<file path="config.mk">
export PLATFORM = asap7
export DESIGN_NAME = door_access_controller
export DESIGN_NICKNAME = d
export VERILOG_FILES = /design/src/rtl/door_pkg.sv /design/src/rtl/door_hold_timer.sv /design/src/rtl/door_access_controller.sv
export SDC_FILE = /design/constraint.sdc
export NUM_CORES = 1
export LEC_CHECK = 0
export BUFFER_PORTS_ARGS = -buffer_cell BUFx2_ASAP7_75t_R
export CAP_MARGIN = 10
export CELL_PAD_IN_SITES_DETAIL_PLACEMENT = 1
export CELL_PAD_IN_SITES_GLOBAL_PLACEMENT = 2
export CORE_UTILIZATION = 35
export CORNER = TC
export DETAILED_ROUTE_END_ITERATION = 10
export GPL_ROUTABILITY_DRIVEN = 0
export PLACE_DENSITY_LB_ADDON = 0.1
export SLEW_MARGIN = 20
export SYNTH_ARGS = -nofsm -noshare
export SYNTH_HDL_FRONTEND = slang
export SYNTH_SLANG_ARGS = --single-unit
export TNS_END_PERCENT = 30
</file>
<file path="constraint.sdc">
# times in ps, capacitances in fF
create_clock -name clk -period 380 [get_ports clk]
set_input_delay 76 -clock clk [delete_from_list [all_inputs] [get_ports clk]]
set_output_delay 76 -clock clk [all_outputs]
set_load 2 [all_outputs]
</file>
<file path="src/rtl/door_pkg.sv">
// Shared types and constants for the door access controller.
//   state_e      : controller states
//   KEY_CLEAR    : keypad code for clear
//   KEY_ENTER    : keypad code for enter
//   NUM_USERS    : comparator user slots (one-hot cmp_sw width)
//   timer_width  : bits needed to hold a cycle count
package door_pkg;

  typedef enum logic [2:0] {
    ST_IDLE,
    ST_ENTRY,
    ST_CHECK,
    ST_UNLOCKED,
    ST_DENIED,
    ST_LOCKED
  } state_e;

  localparam logic [3:0] KEY_CLEAR = 4'd10;
  localparam logic [3:0] KEY_ENTER = 4'd11;

  localparam int unsigned NUM_USERS = 10;

  // +1 so a power-of-two load value still fits in the counter
  function automatic int unsigned timer_width(input int unsigned max_cycles);
    return (max_cycles < 2) ? 1 : $clog2(max_cycles + 1);
  endfunction

endpackage

</file>
<file path="src/rtl/door_hold_timer.sv">
// Loadable down-counter shared by the unlock, deny and lockout holds.
//   clk_i      : clock
//   reset_i    : synchronous active-high reset
//   load_i     : load value_i this cycle
//   value_i    : cycle count to load
//   done_o     : registered, high while the count sits at 1
module door_hold_timer #(
  parameter int unsigned W = 8
) (
  input  logic         clk_i,
  input  logic         reset_i,
  input  logic         load_i,
  input  logic [W-1:0] value_i,
  output logic         done_o
);

  logic [W-1:0] cnt_q, cnt_d;
  logic         done_q;

  // Next count: load wins, otherwise count down and hold at zero
  always_comb begin
    cnt_d = cnt_q;
    if (load_i) begin
      cnt_d = value_i;
    end else if (cnt_q != '0) begin
      cnt_d = cnt_q - W'(1);
    end
  end

  // done is precomputed so it is a flop output aligned with cnt_q == 1
  always_ff @(posedge clk_i) begin
    if (reset_i) begin
      cnt_q  <= '0;
      done_q <= 1'b0;
    end else begin
      cnt_q  <= cnt_d;
      done_q <= (cnt_d == W'(1));
    end
  end

  assign done_o = done_q;

endmodule

</file>
<file path="src/rtl/door_access_controller.sv">
// PIN entry sequencer: collects four digits, samples the comparator verdict,
// and drives unlock / deny / lockout with a shared hold timer.
//   clk, reset         : clock, synchronous active-high reset
//   key_valid/key_code : keypad strobe and code (0..9 digit, 10 clear, 11 enter)
//   cmp_success/cmp_sw : comparator overall match and per-user one-hot match
//   digit4..digit1     : entered digits, first-entered in digit4
//   digit_count        : digits entered so far
//   unlock, user_id    : door release and granted user (1..10, 0 = none)
//   deny, lockout      : failure indication and keypad lockout
//   fail_count         : consecutive failed attempts
module door_access_controller
  import door_pkg::*;
#(
  parameter int unsigned UNLOCK_CYCLES  = 250_000_000,
  parameter int unsigned LOCKOUT_CYCLES = 1_500_000_000,
  parameter int unsigned DENY_CYCLES    = 50_000_000,
  parameter int unsigned MAX_FAILS      = 3
) (
  input  logic       clk,
  input  logic       reset,
  input  logic       key_valid,
  input  logic [3:0] key_code,
  input  logic       cmp_success,
  input  logic [9:0] cmp_sw,
  output logic [3:0] digit4,
  output logic [3:0] digit3,
  output logic [3:0] digit2,
  output logic [3:0] digit1,
  output logic [2:0] digit_count,
  output logic       unlock,
  output logic [3:0] user_id,
  output logic       deny,
  output logic       lockout,
  output logic [2:0] fail_count
);

  localparam int unsigned MAX_A   = (UNLOCK_CYCLES > DENY_CYCLES) ? UNLOCK_CYCLES : DENY_CYCLES;
  localparam int unsigned MAX_CYC = (LOCKOUT_CYCLES > MAX_A) ? LOCKOUT_CYCLES : MAX_A;
  localparam int unsigned TW      = timer_width(MAX_CYC);

  state_e          state_q;
  logic            digit_key_c, clear_key_c, enter_key_c;
  logic            grant_c, fail_c, lock_c, load_c;
  logic [2:0]      fail_next_c;
  logic [3:0]      grant_user_c;
  logic [TW-1:0]   load_val_c;
  logic            timer_done;

  // Key decode, attempt outcome and timer load for the state being entered
  always_comb begin
    digit_key_c  = key_valid && (key_code < 4'd10);
    clear_key_c  = key_valid && (key_code == KEY_CLEAR);
    enter_key_c  = key_valid && (key_code == KEY_ENTER);
    fail_next_c  = fail_count + 3'd1;
    lock_c       = (fail_next_c == 3'(MAX_FAILS));
    grant_c      = (state_q == ST_CHECK) && cmp_success;
    fail_c       = ((state_q == ST_CHECK) && !cmp_success) ||
                   ((state_q == ST_ENTRY) && enter_key_c && (digit_count != 3'd4));
    load_c       = grant_c || fail_c;
    load_val_c   = grant_c ? TW'(UNLOCK_CYCLES) :
                   lock_c  ? TW'(LOCKOUT_CYCLES) : TW'(DENY_CYCLES);
    // Lowest set bit wins; an empty cmp_sw grants with user 0
    grant_user_c = 4'd0;
    for (int i = int'(NUM_USERS) - 1; i >= 0; i--) begin
      if (cmp_sw[4'(i)]) grant_user_c = 4'(i + 1);
    end
  end

  door_hold_timer #(.W(TW)) u_timer (
    .clk_i   (clk),
    .reset_i (reset),
    .load_i  (load_c),
    .value_i (load_val_c),
    .done_o  (timer_done)
  );

  // Controller FSM with registered outputs
  always_ff @(posedge clk) begin
    if (reset) begin
      state_q     <= ST_IDLE;
      digit4      <= 4'd0;
      digit3      <= 4'd0;
      digit2      <= 4'd0;
      digit1      <= 4'd0;
      digit_count <= 3'd0;
      unlock      <= 1'b0;
      user_id     <= 4'd0;
      deny        <= 1'b0;
      lockout     <= 1'b0;
      fail_count  <= 3'd0;
    end else begin
      // A finished or aborted attempt always discards the entered digits
      if (clear_key_c && state_q == ST_ENTRY || fail_c || grant_c) begin
        digit4      <= 4'd0;
        digit3      <= 4'd0;
        digit2      <= 4'd0;
        digit1      <= 4'd0;
        digit_count <= 3'd0;
      end else if (digit_key_c && digit_count != 3'd4 &&
                   (state_q == ST_IDLE || state_q == ST_ENTRY)) begin
        digit4      <= digit3;
        digit3      <= digit2;
        digit2      <= digit1;
        digit1      <= key_code;
        digit_count <= digit_count + 3'd1;
      end

      if (fail_c) begin
        fail_count <= fail_next_c;
        deny       <= 1'b1;
        lockout    <= lock_c;
      end

      unique case (state_q)
        ST_IDLE: begin
          if (digit_key_c) state_q <= ST_ENTRY;
        end
        ST_ENTRY: begin
          if (clear_key_c) begin
            state_q <= ST_IDLE;
          end else if (enter_key_c) begin
            if (digit_count == 3'd4) state_q <= ST_CHECK;
            else                     state_q <= lock_c ? ST_LOCKED : ST_DENIED;
          end
        end
        ST_CHECK: begin
          if (cmp_success) begin
            unlock     <= 1'b1;
            user_id    <= grant_user_c;
            fail_count <= 3'd0;
            state_q    <= ST_UNLOCKED;
          end else begin
            state_q <= lock_c ? ST_LOCKED : ST_DENIED;
          end
        end
        ST_UNLOCKED: begin
          if (timer_done) begin
            unlock  <= 1'b0;
            user_id <= 4'd0;
            state_q <= ST_IDLE;
          end
        end
        ST_DENIED: begin
          if (timer_done) begin
            deny    <= 1'b0;
            state_q <= ST_IDLE;
          end
        end
        ST_LOCKED: begin
          if (timer_done) begin
            deny       <= 1'b0;
            lockout    <= 1'b0;
            fail_count <= 3'd0;
            state_q    <= ST_IDLE;
          end
        end
        default: state_q <= ST_IDLE;
      endcase
    end
  end

endmodule
</file>
==> results of run 1 <==
[metrics by stage]
| stage | hold WS [ps] | std cells | instance area, µm² |
|---|---|---|---|
| 2_1_floorplan | 56.6 | 402 | 51.4 |
| 3_3_place_gp | 59.1 | 580 | 61.3 |
| 3_5_place_dp | 59.3 | 580 | 61.3 |
| 4_1_cts | 45.0 | 596 | 63.1 |
| 5_1_grt | 42.9 | 598 | 63.4 |
| 6_report | 47.6 | 598 | 63.4 |
[critical path, delay by kind of cell (launching register included)]
| kind | cells | cell delay [ps] |
|---|---|---|
| simple gates | 7 | 265 |
| flops | 1 | 70 |
| xor+xnor | 1 | 26 |
[power by group]
part	internal (µW)	switching [µW]
sequential	306	41.5
combinational	433	358
clock	67.6	72.2
[cells by family after synthesis]
| kind of cell | Yosys count |
|---|---|
| flops | 64 |
| compound gates | 76 |
| simple gates | 175 |
| buf+inv | 60 |
| xor+xnor | 27 |
[registers in the layout, indices dropped and copies added (netlist names)]
signal / count
u_timer.cnt_q: 31
digit1: 4
digit2: 4
digit3: 4
digit4: 4
user_id: 4
digit_count: 3
fail_count: 3
state_q: 3
deny: 1
lockout: 1
u_timer.done_o: 1
unlock: 1
[cell usage after synthesis (all sizes together) (2+ instances only)]
cell type	instances	area, µm²
BUF	12	1.04
XNOR2	19	3.05
AND3	28	2.58
OA21	25	2.55
NOR3	2	0.321
OAI21	5	0.583
AOI21	7	0.816
DFFHQN	64	18.7
NOR2	27	2.36
AO21	15	1.31
INV	48	2.10
OR3	11	0.962
AOI211	2	0.350
XOR2	8	1.30
OR2	6	0.525
AND5	12	1.75
OA211	19	2.22
AND4	26	2.70
AND2	25	2.25
NAND2	34	3.03
OR4	2	0.204
[layer usage]
layer	global-route usage, %	vias to the layer above	wire [µm]
M1	-	1592	-
M6	0	0	0
M5	3.10	2	39
M7	0	-	0
M2	17.9	2123	540
M3	14.2	131	542
M4	1.96	34	66
[cell type report]
class | instances | area (µm²)
fillers | 940 | 79.7
flip-flops and latches | 64 | 18.7
multi-input cells | 278 | 29.8
clock inverters | 2 | 0.146
clock buffers | 13 | 1.43
well taps | 88 | 2.57
inverters | 48 | 2.10
repair buffers | 105 | 8.66
[worst max path at each step]
| stage | start | depth (start not counted) | slack [ps] | endpoint |
|---|---|---|---|---|
| 2_1_floorplan | u_timer.cnt_q[0]$_SDFF_PP0_ | 10 | -4 | u_timer.done_o$_SDFF_PP0_ |
| 3_3_place_gp | u_timer.cnt_q[8]$_SDFF_PP0_ | 9 | -5 | u_timer.done_o$_SDFF_PP0_ |
| 3_5_place_dp | u_timer.cnt_q[8]$_SDFF_PP0_ | 9 | -7 | u_timer.done_o$_SDFF_PP0_ |
| 4_1_cts | u_timer.cnt_q[2]$_SDFF_PP0_ | 8 | 2 | u_timer.done_o$_SDFF_PP0_ |
| 5_1_grt | u_timer.cnt_q[8]$_SDFF_PP0_ | 9 | 0.02 | u_timer.done_o$_SDFF_PP0_ |
| 6_report | u_timer.cnt_q[9]$_SDFF_PP0_ | 8 | 5 | u_timer.done_o$_SDFF_PP0_ |
[timing repair]
action,CTS,global route
setup buffers,1,2
gates resized for setup,2,3
endpoints found under the setup margin,1,1
gates cloned,0,0
pin swaps,0,2
==> flow_metrics.py, run 1 <==
metrics = {
    "clock_tree": {
        "clk_pin_slew_ps": 22,
        "clkSinkCount": 64,
        "cts_hold_buf": 0,
        "htree_levels": 3,
        "cts_tree": "built",
        "numCtsBuffers": 9,
        "root_buffer": "BUFx4",
        "insertion_delay_ps": 63,
        "clockBufferDepth": 2,
    },
    "sta": {
        "drv_slew": 0,
        "hold_viol_final": 0,
        "setup_violations": 0,
        "final.min_clock_period_ps": 375,
        "relSlewSlack_pct": 60.9,
        "max_clock_freq_ghz": 2.67,
        "rsz0062_at_grt": "false",
        "tightest_slew_ps": 125,
        "finalCritPeriodShare_pct": 98.7,
        "skew_ps": 4.50,
        "setup_ws_ps": 4.91,
        "finalSetupTns_ps": 0,
    },
    "route": {
        "drtIter0Drc": 74,
        "vias_per_cell": 6.49,
        "ant_nets": 0,
        "wl_mm": 1.19,
        "wl_per_cell_um": 1.99,
        "via_count": 3882,
        "drc": 0,
        "dr.pass1.iters": 4,
    },
    "floorplanning": {
        "die-area_um2": 199,
        "rows": 44,
        "start_util_pct": 35.9,
        "die_x_um": 14.1,
        "coreArea_um2": 143,
        "io_pins": 47,
        "die_y_um": 14.1,
    },
    "critical_path": {
        "startpoint_type": "flop",
        "endpoint_kind": "flop",
        "critPathKind": "reg2reg",
        "cp_max_fo": 5,
        "r2r_cells": 8,
        "crit_required_ps": 430,
        "r2r_setup_slack_ps": 5,
        "r2r-start": "u_timer.cnt_q[9]$_SDFF_PP0_",
        "r2r-end": "u_timer.done_o$_SDFF_PP0_",
        "critPathMaxStageDelay_ps": 70,
        "crit_path_cell_trace": "AND5x2, AND3x2, AND4x2, XOR2x1, AND5x1, AND4x1, AND4x1, AND5x2",
        "critical_path.slowest_cell": "DFFHQNx1",
        "arrival_ps": 425,
    },
    "yosys": {
        "synth_xor_xnor_area_share_pct": 8.45,
        "synth-compound-area-share_pct": 16.2,
        "ys_ff_latch": 64,
        "yosysSeqAreaShare_pct": 36.3,
        "syn_area_per_cell_um2": 0.128,
        "synth_fa_ha_area_share_pct": 0,
        "synthCells": 402,
        "synthSimpleGateAreaFrac_pct": 33.0,
        "syn-num-nets": 420,
        "async_flop_share_pct": 0,
        "synth_top_flop_cell": "DFFHQNx1",
        "synth.distinct_cells": 35,
        "ys_warn_count": 1,
        "syn_area_um2": 51.4,
        "synth_comb_area_leader": "simple AND/OR/NAND/NOR gates",
    },
    "pwr": {
        "p_per_area_mw_per_mm2": 20200,
        "power_uw": 1280,
        "power_leakage_uw": 0.0617,
        "ir_drop_mv": 3.91,
    },
    "global_routing": {
        "grt_pass1_wl_mm": 1.87,
        "grt_pass1_vias": 3817,
        "grt_max_degree": 31,
        "grt.total_usage_pct": 7.59,
        "grt-ovfl-total": 0,
    },
    "placement": {
        "numPortBuffers": 44,
        "post-dp-hpwl_um": 925,
        "place_worst_setup_slack_ps": -6.53,
    },
    "layout": {
        "layout.nets": 524,
        "drive_above_1_share_pct": 46.1,
        "post-route-util_pct": 44.3,
        "layout_commonest_cell": "DFFHQNx1",
        "area_delta_synth_final_pct": 23.3,
        "layout_common_cells": "DFFHQNx1 (64), BUFx3 (59), INVx1 (48)",
        "num_antenna_cells": 0,
    },
    "run": {
        "timing.max_cap.violations": 0,
    },
    "run_status": {
        "status": "finished clean",
    },
    "min_path": {
        "hold_start": "cmp_sw[7]",
        "min_path_cells": 3,
        "worstHoldEndpoint": "user_id[3]$_SDFFE_PP0P_",
        "worstHoldPathType": "in2reg",
    },
}
Note: power is estimated with default switching activity, not from simulation.
==> run 2, diff against run 1 <==
clock period = 330 ps   (was 380 ps; I/O delays follow)
==> flow_metrics.py, run 2 (synthesis gave the netlist of run 1 again) <==
metrics = {
    "critical_path": {
        "endpoint_kind": "flop",
        "crit_required_ps": 380,
        "crit_path_cell_trace": "BUFx3, AND5x2, AND3x4, AND4x2, XOR2x1, AND5x1, AND4x1, AND4x1, AND5x2",
        "r2r_cells": 9,
        "r2r-end": "u_timer.done_o$_SDFF_PP0_",
        "startpoint_type": "flop",
        "arrival_ps": 428,
        "r2r-start": "u_timer.cnt_q[9]$_SDFF_PP0_",
        "critPathMaxStageDelay_ps": 68,
        "r2r_setup_slack_ps": -47,
        "cp_max_fo": 5,
        "critPathTopFamily": "simple AND/OR/NAND/NOR gates",
        "critPathKind": "reg2reg",
        "critical_path.slowest_cell": "DFFHQNx1",
        "cp_num_buf_inv": 1,
    },
    "global_routing": {
        "grt_pass1_vias": 4061,
        "grt-ovfl-total": 0,
        "grt.total_usage_pct": 7.85,
        "grt_max_degree": 31,
        "grt_pass1_wl_mm": 1.95,
    },
    "sta": {
        "holdWs_ps": 38.7,
        "setup_ws_ps": -47.2,
        "rsz0062_at_grt": "true",
        "hold_viol_final": 0,
        "finalSetupTns_ps": -67.1,
        "tightest_slew_ps": 86.6,
        "skew_ps": 4.07,
        "max_clock_freq_ghz": 2.65,
        "finalCritPeriodShare_pct": 114,
        "drv_slew": 0,
        "relSlewSlack_pct": 72.9,
        "setup_violations": 3,
        "final.min_clock_period_ps": 377,
    },
    "placement": {
        "place_area_um2": 65.0,
        "post-dp-hpwl_um": 971,
        "place_worst_setup_slack_ps": -59.7,
        "numPortBuffers": 44,
    },
    "route": {
        "drc": 0,
        "dr.pass1.iters": 4,
        "via_count": 4065,
        "wl_mm": 1.22,
        "ant_nets": 0,
        "drtIter0Drc": 37,
        "vias_per_cell": 6.37,
        "wl_per_cell_um": 1.91,
    },
    "floorplanning": {
        "start_util_pct": 35.9,
        "rows": 44,
        "coreArea_um2": 143,
        "die-area_um2": 199,
        "io_pins": 47,
        "die_x_um": 14.1,
        "die_y_um": 14.1,
    },
    "layout": {
        "drive_above_1_share_pct": 49.8,
        "layout.nets": 564,
        "largest_reg_flops": 31,
        "layout_common_cells": "BUFx3 (96), DFFHQNx1 (64), INVx1 (48)",
        "design_area_um2": 67.3,
        "top_register": "u_timer.cnt_q",
        "area_delta_synth_final_pct": 31.0,
        "num_antenna_cells": 0,
        "layout_commonest_cell": "BUFx3",
    },
    "clock_tree": {
        "cts_tree": "built",
        "clkSinkCount": 64,
        "htree_levels": 3,
        "clk_pin_slew_ps": 22,
        "clockBufferDepth": 2,
        "numCtsBuffers": 9,
        "root_buffer": "BUFx4",
        "insertion_delay_ps": 63,
    },
    "pwr": {
        "power_uw": 1580,
        "internal-power_uw": 1010,
        "ir_drop_mv": 4.42,
        "p_sw_share_pct": 35.8,
        "power_frac_seq_pct": 25.2,
        "power_leakage_uw": 0.0688,
        "p_per_area_mw_per_mm2": 23400,
        "p_sw_uw": 564,
        "pwr-share-comb_pct": 63.4,
        "clock_power_share_pct": 11.4,
    },
    "run": {
        "timing.max_cap.violations": 0,
    },
    "min_path": {
        "min_path_cells": 3,
        "worstHoldPathType": "in2reg",
        "hold_start": "cmp_sw[7]",
        "worstHoldEndpoint": "user_id[3]$_SDFFE_PP0P_",
    },
    "run_status": {
        "status": "finished, violations left",
        "violations": "setup timing",
    },
}
run 2: cell types whose count changed in the layout (fill, tap and decap cells not counted), sizes merged:
cell,delta
INV,-1
BUF,+41
run 2: layout make-up:
class                   count  area [µm²]
fillers                  1004        75.7
multi-input cells         278        29.9
flip-flops and latches     64        18.7
repair buffers            145        12.3
well taps                  88        2.57
inverters                  48        2.10
clock buffers              14        1.72
clock inverters             1      0.0729
run 2: worst max-delay path by stage:
stage / slack [ps] / end / cells after the start / from
2_1_floorplan: -54 / u_timer.done_o$_SDFF_PP0_ / 10 / u_timer.cnt_q[0]$_SDFF_PP0_
3_3_place_gp: -56 / u_timer.done_o$_SDFF_PP0_ / 9 / u_timer.cnt_q[9]$_SDFF_PP0_
3_5_place_dp: -60 / u_timer.done_o$_SDFF_PP0_ / 9 / u_timer.cnt_q[9]$_SDFF_PP0_
4_1_cts: -48 / u_timer.done_o$_SDFF_PP0_ / 10 / u_timer.cnt_q[9]$_SDFF_PP0_
5_1_grt: -53 / u_timer.done_o$_SDFF_PP0_ / 10 / u_timer.cnt_q[9]$_SDFF_PP0_
6_report: -47 / u_timer.done_o$_SDFF_PP0_ / 9 / u_timer.cnt_q[9]$_SDFF_PP0_
run 2: power by group through the flow:
stage | combinational [µW] | clock, µW | sequential, µW
2_1_floorplan | 658 | 0 | 423
3_3_place_gp | 979 | 0 | 407
3_5_place_dp | 983 | 0 | 409
4_1_cts | 1000 | 182 | 398
5_1_grt | 1040 | 190 | 401
6_report | 1000 | 179 | 398
run 2: worst register-to-register path, stage by stage (launching register included):
cell	delay, ps
DFFHQNx1	68
BUFx3	26
AND5x2	34
AND3x4	30
AND4x2	42
XOR2x1	25
AND5x1	42
AND4x1	32
AND4x1	33
AND5x2	33
run 2: per-layer routing:
layer,global-route usage [%],wire [µm]
M5,2.85,35
M3,15.4,578
M6,0,0
M7,0,0
M4,2.31,68
M2,17.7,538
run 2: repair_timing:
| action | in CTS | in global routing |
|---|---|---|
| setup buffers | 1 | 1 |
| resized for setup | 3 | 3 |
| hold buffers | 0 | 0 |
| pin swaps | 9 | 4 |
| endpoints found under the setup margin | 4 | 7 |
run 2: per-stage QoR:
stage,cells,util [%]
4_1_cts,637,47.0
6_report,638,47.1
5_1_grt,638,47.1
3_3_place_gp,621,45.4
2_1_floorplan,402,-
3_5_place_dp,621,45.4
==> run 3, diff against run 2 <==
==> constraint.sdc (replaced) <==
# times in ps, capacitances in fF
create_clock -name clk -period 330 [get_ports clk]
set_input_delay 49.5 -clock clk [delete_from_list [all_inputs] [get_ports clk]]
set_output_delay 49.5 -clock clk [all_outputs]
set_load 2 [all_outputs]
==> flow_metrics.py, run 3 (synthesis gave the netlist of run 1 again) <==
metrics = {
    "floorplanning": {
        "rows": 44,
        "coreArea_um2": 143,
        "die-area_um2": 199,
        "die_y_um": 14.1,
        "start_util_pct": 35.9,
        "io_pins": 47,
        "die_x_um": 14.1,
    },
    "route": {
        "dr_wl_m3_um": 603,
        "dr.pass1.iters": 3,
        "ant_nets": 0,
        "drc": 0,
        "m2Wirelength_um": 561,
        "wl_m4_um": 67,
        "vias_per_cell": 6.32,
        "via_count": 4007,
        "wl_per_cell_um": 2.01,
        "wl_mm": 1.27,
        "drtIter0Drc": 19,
    },
    "sta": {
        "final.min_clock_period_ps": 371,
        "holdWs_ps": 23.0,
        "tightest_slew_ps": 91.1,
        "skew_ps": 3.44,
        "rsz0062_at_grt": "true",
        "finalSetupTns_ps": -43.6,
        "setup_violations": 2,
        "finalCritPeriodShare_pct": 112,
        "relSlewSlack_pct": 71.5,
        "drv_slew": 0,
        "setup_ws_ps": -40.7,
        "max_clock_freq_ghz": 2.70,
        "hold_viol_final": 0,
    },
    "layout": {
        "fillers": 969,
        "layout.nets": 560,
        "top_register": "u_timer.cnt_q",
        "layout_common_cells": "BUFx3 (92), DFFHQNx1 (64), INVx1 (48)",
        "drive_above_1_share_pct": 49.6,
        "area_delta_synth_final_pct": 30.9,
        "layout_commonest_cell": "BUFx3",
        "design_area_um2": 67.3,
        "largest_reg_flops": 31,
        "num_antenna_cells": 0,
    },
    "clock_tree": {
        "clockBufferDepth": 2,
        "clk_pin_slew_ps": 21,
        "numCtsBuffers": 9,
        "cts_tree": "built",
        "root_buffer": "BUFx4",
        "insertion_delay_ps": 62,
        "clkSinkCount": 64,
        "htree_levels": 3,
    },
    "pwr": {
        "p_per_area_mw_per_mm2": 23700,
        "ir_drop_mv": 5.14,
        "power_leakage_uw": 0.0683,
        "power_uw": 1600,
    },
    "min_path": {
        "worstHoldPathType": "in2reg",
    },
    "critical_path": {
        "arrival_ps": 421,
        "critPathKind": "reg2reg",
        "endpoint_kind": "flop",
        "startpoint_type": "flop",
        "crit_required_ps": 380,
        "cp_max_fo": 3,
        "r2r_setup_slack_ps": -41,
    },
    "global_routing": {
        "grt_max_degree": 31,
        "grt_pass1_wl_mm": 2.03,
        "grt.total_usage_pct": 8.25,
        "grt_pass1_vias": 4057,
        "grt-ovfl-total": 0,
    },
    "run_status": {
        "violations": "setup timing",
        "status": "finished, violations left",
    },
    "placement": {
        "post-dp-hpwl_um": 985,
        "numPortBuffers": 44,
        "place_area_um2": 64.1,
    },
    "run": {
        "timing.max_cap.violations": 0,
    },
}
run 3: metrics by stage:
stage                     utilization (%)  std cells  worst slack, ps
after floorplan                         -        402            -54.3
after global placement               44.8        612            -42.2
after detailed placement             44.8        612            -44.9
after CTS                            46.8        633            -38.5
after global routing                 47.1        634            -49.8
final                                47.1        634            -40.7
run 3: routing by layer:
| metal | vias to the layer above | part of all wire, % | global-route usage, % |
|---|---|---|---|
| M5 | 0 | 3.1 | 2.96 |
| M4 | 34 | 5.3 | 2.17 |
| M6 | 0 | 0 | 0 |
| M3 | 133 | 47 | 16.1 |
| M2 | 2175 | 44 | 19.0 |
| M1 | 1665 | - | - |
| M7 | - | 0 | 0 |
run 3: worst max-delay path, stage by stage, from the launching register on:
cell	delay, ps
DFFHQNx1	60
BUFx3	24
AND5x2	34
AND4x1	39
BUFx6f	22
AND3x1	26
XNOR2x2	35
AO21x1	23
OR3x1	34
AOI21x1	17
AND5x2	42
run 3: worst paths after layout:
kind | startpoint | to | depth (start not counted)
hold / removal | cmp_sw[7] | user_id[3]$_SDFFE_PP0P_ | 3
hold reg to reg | deny$_SDFF_PP0_ | deny$_SDFF_PP0_ | 1
setup / recovery | u_timer.cnt_q[8]$_SDFF_PP0_ | u_timer.done_o$_SDFF_PP0_ | 10
setup reg to reg | u_timer.cnt_q[8]$_SDFF_PP0_ | u_timer.done_o$_SDFF_PP0_ | 10
run 3: final cells by class:
type                            count  area, µm²  area share [%]
Multi-Input combinational cell    279       30.2            44.9
Sequential cell                    64       18.7            27.7
Timing Repair Buffer              140       11.8            17.5
Tap cell                           88       2.57            3.81
Inverter                           48       2.10            3.12
Clock buffer                       15       1.97            2.92
run 3: repair_timing:
| item | in CTS | in global routing |
|---|---|---|
| gates resized for setup | 4 | 3 |
| setup endpoints to repair | 21 | 14 |
| cloned | 1 | 0 |
| setup buffers | 5 | 1 |
| hold buffers | 0 | 0 |
| pin swaps | 7 | 5 |
run 3: power by group:
part / switching (µW) / internal (µW) / leakage (µW)
clock: 81.9 / 110 / 0.00258
combinational: 442 / 563 / 0.0515
sequential: 47.4 / 353 / 0.0143
